<file path="src/rtl/counter_pkg.sv">
// Shared definitions for the counter sweep sequencer: mode encodings,
// FSM states and default datapath widths.
package counter_pkg;

  localparam int WIDTH_DEF = 4;
  localparam int REP_W_DEF = 4;

  typedef enum logic [1:0] {
    MODE_UP   = 2'b00,
    MODE_DOWN = 2'b01,
    MODE_PING = 2'b10,
    MODE_RSVD = 2'b11
  } mode_e;

  typedef enum logic [1:0] {
    ST_IDLE = 2'b00,
    ST_RUN  = 2'b01,
    ST_DONE = 2'b10
  } state_e;

endpackage

</file>
<file path="src/rtl/updown_core.sv">
// Up/down counter register: parallel load has priority over stepping.
module updown_core
  import counter_pkg::*;
#(
  parameter int WIDTH = WIDTH_DEF
) (
  input  logic             clk,
  input  logic             rst,
  input  logic             load,
  input  logic [WIDTH-1:0] d,
  input  logic             en,
  input  logic             up,
  output logic [WIDTH-1:0] q
);

  // Counter register; rst is active-low and asynchronous
  always_ff @(posedge clk or negedge rst) begin
    if (!rst) begin
      q <= '0;
    end else if (load) begin
      q <= d;
    end else if (en) begin
      q <= up ? q + 1'b1 : q - 1'b1;
    end
  end

endmodule

</file>
<file path="src/rtl/counter_sweep_ctrl.sv">
// Sweep sequencer: accepts a range/mode/pass-count command and walks the
// updown_core counter through it, pulsing done at completion or err on a
// rejected command. All outputs come straight from registers.
module counter_sweep_ctrl
  import counter_pkg::*;
#(
  parameter int WIDTH = WIDTH_DEF,
  parameter int REP_W = REP_W_DEF
) (
  input  logic             clk,
  input  logic             rst,
  input  logic             start,
  input  logic [1:0]       mode,
  input  logic [WIDTH-1:0] lo,
  input  logic [WIDTH-1:0] hi,
  input  logic [REP_W-1:0] reps,
  input  logic             hold,
  input  logic             abort,
  output logic [WIDTH-1:0] count,
  output logic             up,
  output logic             busy,
  output logic             done,
  output logic             err
);

  state_e             state, state_nxt;
  mode_e              mode_r;
  logic [WIDTH-1:0]   lo_r, hi_r;
  logic [REP_W-1:0]   reps_r;
  logic [REP_W-1:0]   pass_cnt, pass_nxt, pass_inc;
  logic               up_nxt, err_nxt, cap;
  logic               ld, en, pass_end;
  logic [WIDTH-1:0]   ld_val;

  assign pass_inc = pass_cnt + 1'b1;

  // Last value of a pass: UP stops at hi, DOWN at lo, PINGPONG on the
  // way back down to lo (or every cycle when the range is a single value)
  always_comb begin
    pass_end = 1'b0;
    case (mode_r)
      MODE_UP:   pass_end = (count == hi_r);
      MODE_DOWN: pass_end = (count == lo_r);
      MODE_PING: pass_end = (lo_r == hi_r) || (!up && count == lo_r);
      default:   pass_end = 1'b0;
    endcase
  end

  // Next-state, datapath control and command validation
  always_comb begin
    state_nxt = state;
    pass_nxt  = pass_cnt;
    up_nxt    = up;
    err_nxt   = 1'b0;
    cap       = 1'b0;
    ld        = 1'b0;
    en        = 1'b0;
    ld_val    = count;
    case (state)
      ST_IDLE: begin
        if (start) begin
          if (lo > hi || reps == '0 || mode == MODE_RSVD) begin
            err_nxt = 1'b1;
          end else begin
            cap       = 1'b1;
            state_nxt = ST_RUN;
            pass_nxt  = '0;
            ld        = 1'b1;
            ld_val    = (mode == MODE_DOWN) ? hi : lo;
            up_nxt    = (mode != MODE_DOWN);
          end
        end
      end
      ST_RUN: begin
        if (abort) begin
          state_nxt = ST_IDLE;
        end else if (!hold) begin
          if (pass_end) begin
            pass_nxt = pass_inc;
            if (pass_inc == reps_r) begin
              state_nxt = ST_DONE;
            end else begin
              ld = 1'b1;
              case (mode_r)
                MODE_UP:   ld_val = lo_r;
                MODE_DOWN: ld_val = hi_r;
                default: begin
                  if (lo_r == hi_r) begin
                    ld_val = lo_r;
                  end else begin
                    ld_val = lo_r + 1'b1;
                    up_nxt = 1'b1;
                  end
                end
              endcase
            end
          end else if (mode_r == MODE_PING && up && count == hi_r) begin
            ld     = 1'b1;
            ld_val = hi_r - 1'b1;
            up_nxt = 1'b0;
          end else begin
            en = 1'b1;
          end
        end
      end
      ST_DONE: begin
        state_nxt = ST_IDLE;
      end
      default: begin
        state_nxt = ST_IDLE;
      end
    endcase
  end

  // State, direction, pass counter and status pulses
  always_ff @(posedge clk or negedge rst) begin
    if (!rst) begin
      state    <= ST_IDLE;
      up       <= 1'b1;
      pass_cnt <= '0;
      busy     <= 1'b0;
      done     <= 1'b0;
      err      <= 1'b0;
    end else begin
      state    <= state_nxt;
      up       <= up_nxt;
      pass_cnt <= pass_nxt;
      busy     <= (state_nxt == ST_RUN);
      done     <= (state_nxt == ST_DONE);
      err      <= err_nxt;
    end
  end

  // Command capture; only meaningful while a sweep is active
  always_ff @(posedge clk) begin
    if (cap) begin
      mode_r <= mode_e'(mode);
      lo_r   <= lo;
      hi_r   <= hi;
      reps_r <= reps;
    end
  end

  updown_core #(.WIDTH(WIDTH)) u_core (
    .clk  (clk),
    .rst  (rst),
    .load (ld),
    .d    (ld_val),
    .en   (en),
    .up   (up),
    .q    (count)
  );

endmodule

</file>
<file path="config.mk">
export PLATFORM = asap7
export DESIGN_NAME = counter_sweep_ctrl
export DESIGN_NICKNAME = d
export VERILOG_FILES = /design/src/rtl/counter_pkg.sv /design/src/rtl/updown_core.sv /design/src/rtl/counter_sweep_ctrl.sv
export SDC_FILE = /design/constraint.sdc
export NUM_CORES = 1
export LEC_CHECK = 0
export BUFFER_PORTS_ARGS = -buffer_cell BUFx3_ASAP7_75t_R
export CORE_ASPECT_RATIO = 1.2
export CORE_MARGIN = 2.5
export CORE_UTILIZATION = 37
export CORNER = BC
export DETAILED_ROUTE_END_ITERATION = 7
export PLACE_DENSITY_LB_ADDON = 0.05
export SYNTH_ARGS = -nofsm -noshare
export SYNTH_HDL_FRONTEND = slang
export SYNTH_SLANG_ARGS = --single-unit
</file>
<file path="constraint.sdc">
# times in ps, capacitances in fF
create_clock -name clk -period 720 [get_ports clk]
set_input_delay 216 -clock clk [delete_from_list [all_inputs] [get_ports clk]]
set_output_delay 216 -clock clk [all_outputs]
set_load 2 [all_outputs]
</file>
==> results of run 1 <==
per-layer routing:
metal	routed length [um]	GRT usage, %	vias to the layer above
M1	-	-	856
M2	281	8.87	1143
M3	279	7.02	67
M4	42	1.43	11
M5	15	0.961	0
M6	0	0	0
M7	0	0	-
final cells by class:
type | count | share of cell area, %
clock buffers | 3 | 0.648
clock inverters | 1 | 0.216
inverters | 31 | 4.02
multi-input cells | 163 | 55.2
flip-flops and latches | 26 | 25.6
well taps | 70 | 6.05
tie cells | 12 | 1.56
repair buffers | 26 | 6.74
report_power, final:
part | switching, uW | internal (uW)
clock | 18.1 | 6.60
combinational | 67.9 | 98.2
sequential | 32.1 | 73.2
total | 118 | 178
worst max-delay path: stages:
cell and delay, ps:
BUFx3 13, INVx1 6, AO22x1 19, OA211x2 24, AND5x1 107, AO221x1 45, NOR2x1 16, AO222x2 33
logic make-up after synthesis:
kind of cell / Yosys count / share of synthesized area (%)
AO/OA/AOI/OAI: 61 / 24.3
XOR/XNOR: 24 / 12.9
adder cells (fa/ha/maj): 1 / 0.678
buffers and inverters: 45 / 9.35
flip-flops: 26 / 28.7
other: 1 / 0.145
AND/OR/NAND/NOR: 77 / 23.9
cell usage in the layout, fill, tap and decap left out, types with 3 or more instances in the layout:
cell,synthesis,layout
INVx1,31,31
BUFx3,2,26
AO21x1,20,20
XNOR2x2,19,19
NOR2x1,19,19
DFFHQNx1,14,14
AND3x1,13,13
DFFASRHQNx1,12,12
TIEHIx1,1,12
AND2x2,10,10
AO221x1,9,9
OR3x1,8,8
AND4x1,8,8
OAI21x1,7,7
OA21x2,6,6
NAND2x1,6,6
OR4x1,5,5
OA211x2,4,4
AND5x1,3,3
XNOR2x1,3,3
AOI21x1,3,3
BUFx2,6,3
sequential cells by signal, indices dropped and copies added, names as in the netlist:
name,cells
done,1
u_core.q,4
pass_cnt,4
up,1
state,1
hi_r,4
lo_r,4
mode_r,2
reps_r,4
err,1
worst min path at each step:
| stage | start | to | slack [ps] | cells after the start |
|---|---|---|---|---|
| 4_1_cts | pass_cnt[2] | pass_cnt[2] | 51 | 1 |
| 5_1_grt | pass_cnt[2] | pass_cnt[2] | 53 | 1 |
| 3_5_place_dp | pass_cnt[2] | pass_cnt[2] | 50 | 1 |
| 6_report | pass_cnt[2] | pass_cnt[2] | 51 | 1 |
| 2_1_floorplan | pass_cnt[2] | pass_cnt[2] | 46 | 1 |
| 3_3_place_gp | pass_cnt[2] | pass_cnt[2] | 50 | 1 |
through the flow:
| step | instances | instance area, um2 | setup WS (ps) | utilization [%] |
|---|---|---|---|---|
| after floorplan | 246 | 30.6 | 340 | - |
| after global placement | 328 | 33.4 | 235 | 43.4 |
| after detailed placement | 328 | 33.4 | 234 | 43.4 |
| after CTS | 332 | 33.7 | 277 | 43.8 |
| after global routing | 332 | 33.7 | 264 | 43.8 |
| final | 332 | 33.7 | 275 | 43.8 |
==> metrics.csv, run 1 <==
stage,metric,value,unit
setup_path,CP Launch Type,input port,
sta,post-route minimum period,445,ps
final_layout,final net count,283,
cts,Root Buffer Master,BUFx2,
yosys,register bit total from synthesis,26,
drt,drt wl/cell,1.86,um
yosys,Synth Instances,235,
pwr,Leakage,0.0187,uW
sta,slew margin rel.,39.5,%
cts,Worst-Skew Late Latency,39,ps
cts,setup bufs post-CTS,0,
setup_path,worst path required time,757,ps
drt,via-per-instance ratio,6.26,
final_layout,Antenna Cells,0,
yosys,"FFs w/ async S/R, synth",46.2,%
drt,# DRC,0,
global_route,grt total ovfl,0,
die,die area,197,um2
cts,"CTS clk-pin slew, worst paths",35,ps
cts,maximum root-to-sink buffer count,2,
global_route,gr usage total,3.77,%
die,core box area,77.1,um2
drt,total routed wirelength,618,um
setup_path,worst setup path start,lo[3],
drt,Routed Antenna Nets,0,
cts,Hold Buf Count CTS,0,
setup_path,critical path class,input port to flop,
global_route,largest net degree at the start of global routing,32,
yosys,yosys warns,1,
placed_design,Detailed Place HPWL,512,um
pwr,Max IR drop VDD,0.00136,V
die,row count,35,
sta,worst slew pin tran,194,ps
yosys,mapped cell area,30.1,um2
final_layout,Layout area overhead,12.1,%
yosys,top cells by instance count after synthesis,"INVx1 (31), AO21x1 (20), NOR2x1 (19), XNOR2x2 (19), DFFHQNx1 (14)",
yosys,Yosys top cell area share,15.1,%
die,Die H,14.9,um
sta,Fin. Hold Viols,0,
status,outcome,"complete, no violations",
global_route,first-pass GRT wire length,986,um
sta,Hold WS,50.8,ps
cts,clk sinks,26,
final_layout,share of cells above drive strength 1,29.8,%
pwr,Power per Cell Area,8780,mW/mm2
yosys,Synth area leaders,"DFFASRHQNx1 (15%), DFFHQNx1 (14%), XNOR2x2 (10%), AO21x1 (5.8%), NOR2x1 (5.5%)",
yosys,syn avg cell area,0.128,um2
sta,Max Slew Vio Count,0,
sta,setup TNS,0,ps
setup_path,"reg-to-reg slack, setup",436,ps
final_layout,layout filler cell count,426,
setup_path,RR Endpoint,u_core.q[2],
yosys,"count leader, synth",INVx1,
sta,period utilisation layout,61.8,%
run,count of maximum capacitance violations,0,
sta,final setup skew,3.44,ps
cts,cts repair resizes,0,
global_route,number of global-route vias before repair,1955,
die,Initial Utilization,39.1,%
sta,FMAX,2250,MHz
setup_path,CP max FO,31,
drt,vias,2077,
setup_path,worst setup path endpoint,u_core.q[2],
yosys,Synth area leader,DFFASRHQNx1,
final_layout,FF/Latch Area,8.63,um2
setup_path,CP endpoint kind,flop,
final_layout,multi-input logic area,18.6,um2
setup_path,Worst EP arrival,482,ps
die,Die X,13.2,um
sta,endpoints failing setup,0,
yosys,register area share after synthesis,28.7,%
min_path,worst hold path class,flop to flop,
die,Ports,27,
cts,CTS tree,done,
yosys,Yosys cell types,37,
placed_design,routability cong.,0.535,
sta,RSZ-0062 raised after global routing,false,
cts,htree depth,1,
setup_path,reg-to-reg startpoint,hi_r[0],
placed_design,Port-buffer cells,26,
drt,router iterations before antenna repair,3,
pwr,total power draw,296,uW
cts,CTS Buf Count,3,
yosys,dominant synthesized flop cell,DFFHQNx1,
setup_path,Worst R2R Path Depth,6,
drt,DRT iter0 DRCs,48,
Note: power is estimated with default switching activity, not from simulation.
==> run 2: changes to the inputs <==
ABC_AREA = 1   (was not set)
clock period = 405 ps   (was 720 ps; I/O delays follow)
==> run 2 against run 1 <==
  * Sequential power increased by 88%
  * Die area rose by 9.3%
  * Via count up 2.8%
  * Clock power grew 76%
  * Count of clock-buffer cells in the layout stayed put
  * Clock skew up 1.3 ps
  * Wire length up 8.6%
  * Critical path type is now flop to output pin
==> metrics.csv, run 2 <==
stage,metric,value,unit,change
cts,CTS tree,done,,unchanged
yosys,mapped cell area,34.5,um2,was 30.1 um2
drt,wl on M2,282,um,was 281 um
yosys,register area share after synthesis,25.0,%,was 28.7%
drt,DRT iter0 DRCs,27,,was 48
drt,DR WL M3,331,um,was 279 um
sta,period utilisation layout,69.5,%,
placed_design,dpl cell area,37.7,um2,was 33.4 um2
drt,drt wl/cell,1.79,um,was 1.86 um
yosys,Synth area leader,DFFASRHQNx1,,unchanged
cts,clk sinks,26,,unchanged
yosys,"count leader, synth",NOR2x1,,was INVx1
yosys,dominant synthesized flop cell,DFFHQNx1,,unchanged
status,outcome,"complete, no violations",,unchanged
yosys,Yosys top cell area share,13.2,%,was 15.1%
die,row count,38,,was 35
setup_path,biggest cell delay along the critical path,70,ps,was 107 ps
drt,Routed Antenna Nets,0,,unchanged
yosys,syn avg cell area,0.127,um2,was 0.128 um2
setup_path,CP bufs+invs,2,,unchanged
min_path,worst hold path class,flop to flop,,unchanged
yosys,Synth area leaders,"DFFASRHQNx1 (13%), DFFHQNx1 (12%), NOR2x1 (8.9%), XOR2x2 (7.9%), OAI21x1 (6.4%)",,"was DFFASRHQNx1 (15%), DFFHQNx1 (14%), XNOR2x2 (10%), AO21x1 (5.8%), NOR2x1 (5.5%)"
final_layout,layout filler cell count,482,,was 426
sta,setup TNS,0,ps,unchanged
sta,endpoints failing setup,0,,unchanged
cts,"CTS clk-pin slew, worst paths",36,ps,was 35 ps
drt,router iterations before antenna repair,3,,unchanged
placed_design,Detailed Place HPWL,580,um,was 512 um
cts,CTS Buf Count,3,,unchanged
cts,setup bufs post-CTS,0,,unchanged
drt,total routed wirelength,671,um,was 618 um
drt,# DRC,0,,unchanged
cts,Root Buffer Master,BUFx2,,unchanged
setup_path,worst-path cell chain,INVx1 -> BUFx3,,was BUFx3 -> INVx1 -> AO22x1 -> OA211x2 -> AND5x1 -> AO221x1 -> NOR2x1 -> AO222x2
drt,vias,2135,,was 2077
global_route,gr usage total,3.77,%,about the same
run,count of maximum capacitance violations,0,,unchanged
drt,M4 wire length,43,um,was 42 um
cts,maximum root-to-sink buffer count,2,,unchanged
final_layout,fin area,38.0,um2,was 33.7 um2
sta,RSZ-0062 raised after global routing,false,,unchanged
setup_path,CP endpoint kind,output pin,,was flop
sta,Max Slew Vio Count,0,,unchanged
setup_path,CP max FO,7,,was 31
pwr,Power per Cell Area,17000,mW/mm2,was 8780 mW/mm2
final_layout,share of cells above drive strength 1,32.9,%,was 29.8%
die,core box area,89.8,um2,was 77.1 um2
sta,FMAX,3550,MHz,
placed_design,routability cong.,0.560,,was 0.535
global_route,first-pass GRT wire length,1060,um,was 986 um
final_layout,final net count,319,,was 283
sta,worst slew pin tran,66.7,ps,was 194 ps
setup_path,critical path class,flop to output pin,,was input port to flop
yosys,Yosys cell types,35,,was 37
yosys,top cells by instance count after synthesis,"NOR2x1 (35), INVx1 (31), AO21x1 (24)",,"was INVx1 (31), AO21x1 (20), NOR2x1 (19), XNOR2x2 (19), DFFHQNx1 (14)"
setup_path,"Slowest-stage cell, CP",DFFASRHQNx1,,was AND5x1
setup_path,worst path required time,284,ps,was 757 ps
setup_path,Crit path max-delay family,flip-flops,,was simple AND/OR/NAND/NOR gates
sta,final setup skew,4.78,ps,was 3.44 ps
die,Die X,13.8,um,was 13.2 um
placed_design,Port-buffer cells,26,,unchanged
global_route,number of global-route vias before repair,2041,,was 1955
cts,Hold Buf Count CTS,0,,unchanged
die,Die H,15.6,um,was 14.9 um
cts,Worst-Skew Late Latency,39,ps,about the same
sta,Fin. Hold Viols,0,,unchanged
pwr,Leakage,0.0218,uW,was 0.0187 uW
die,Ports,27,,unchanged
drt,via-per-instance ratio,5.71,,was 6.26
cts,htree depth,1,,unchanged
setup_path,Worst EP arrival,160,ps,was 482 ps
die,die area,215,um2,was 197 um2
yosys,"FFs w/ async S/R, synth",46.2,%,unchanged
cts,cts repair resizes,0,,unchanged
yosys,Synth Instances,271,,was 235
final_layout,Layout area overhead,10.1,%,was 12.1%
setup_path,CP Launch Type,flop,,was input port
yosys,yosys warns,1,,unchanged
yosys,register bit total from synthesis,26,,unchanged
sta,slew margin rel.,79.2,%,was 39.5%
pwr,Max IR drop VDD,0.00274,V,was 0.00136 V
global_route,largest net degree at the start of global routing,29,,was 32
final_layout,"leading cell type in the layout, fill and taps excluded",NOR2x1,,was INVx1
final_layout,"commonest non-fill, non-tap cells in the layout","NOR2x1 (35), INVx1 (31), BUFx3 (27)",,"was INVx1 (31), BUFx3 (26), AO21x1 (20)"
sta,post-route minimum period,282,ps,
final_layout,Antenna Cells,0,,unchanged
die,Initial Utilization,38.5,%,was 39.1%
global_route,grt total ovfl,0,,unchanged
==> run 2: layout make-up <==
cell class,count,area [um2],area share [%]
Multi-Input combinational cell,194,22.4,58.9
Sequential cell,26,8.63,22.7
Timing Repair Buffer,27,2.36,6.22
Tap cell,76,2.22,5.83
Inverter,35,1.60,4.22
Tie cell,12,0.525,1.38
Clock buffer,3,0.219,0.576
Clock inverter,1,0.0729,0.192
==> run 2: kinds of logic after synthesis <==
logic type / count (synthesis) / share of synthesized area (%)
compound gates: 70 / 21.9
xor+xnor: 27 / 12.6
fa+ha+maj: 2 / 0.972
buf+inv: 50 / 10.1
flops: 26 / 25.0
other cells: 1 / 0.127
simple gates: 95 / 29.4
==> run 2: report_power, final <==
group          leakage, uW  total (uW)  switching (uW)  internal [uW]
sequential         0.00349         197            65.4            131
clock             0.000179        43.5            31.8           11.7
combinational       0.0182         404             196            208
total               0.0218         645             293            352
==> run 2: final timing paths <==
kind | endpoint | cells past startpoint | start | slack, ps
max | count[0] | 2 | u_core.q[0] | 123
min | pass_cnt[2] | 1 | pass_cnt[2] | 39
max reg2reg | u_core.q[0] | 10 | u_core.q[2] | 148
min reg2reg | pass_cnt[2] | 1 | pass_cnt[2] | 39
max in group asynchronous | up | 1 | rst | 305
min in group asynchronous | u_core.q[1] | 1 | rst | 73
==> run 2: metrics by stage <==
| stage | total power, uW | utilization (%) | instances | hold WS (ps) | setup WS, ps |
|---|---|---|---|---|---|
| 2_1_floorplan | 592 | - | 282 | 36.9 | 109 |
| 3_3_place_gp | 608 | 42.0 | 370 | 37.8 | 106 |
| 3_5_place_dp | 609 | 42.0 | 370 | 38.1 | 104 |
| 4_1_cts | 652 | 42.3 | 374 | 39.1 | 119 |
| 5_1_grt | 672 | 42.3 | 374 | 39.9 | 115 |
| 6_report | 645 | 42.3 | 374 | 38.5 | 123 |
==> run 2: layer usage <==
metal	share of wire [%]	vias to the layer above	global-route usage, %
M1	-	903	-
M2	42	1160	8.11
M3	49	56	7.77
M4	6.4	16	1.57
M5	1.9	0	0.701
M6	0	0	0
M7	0	-	0
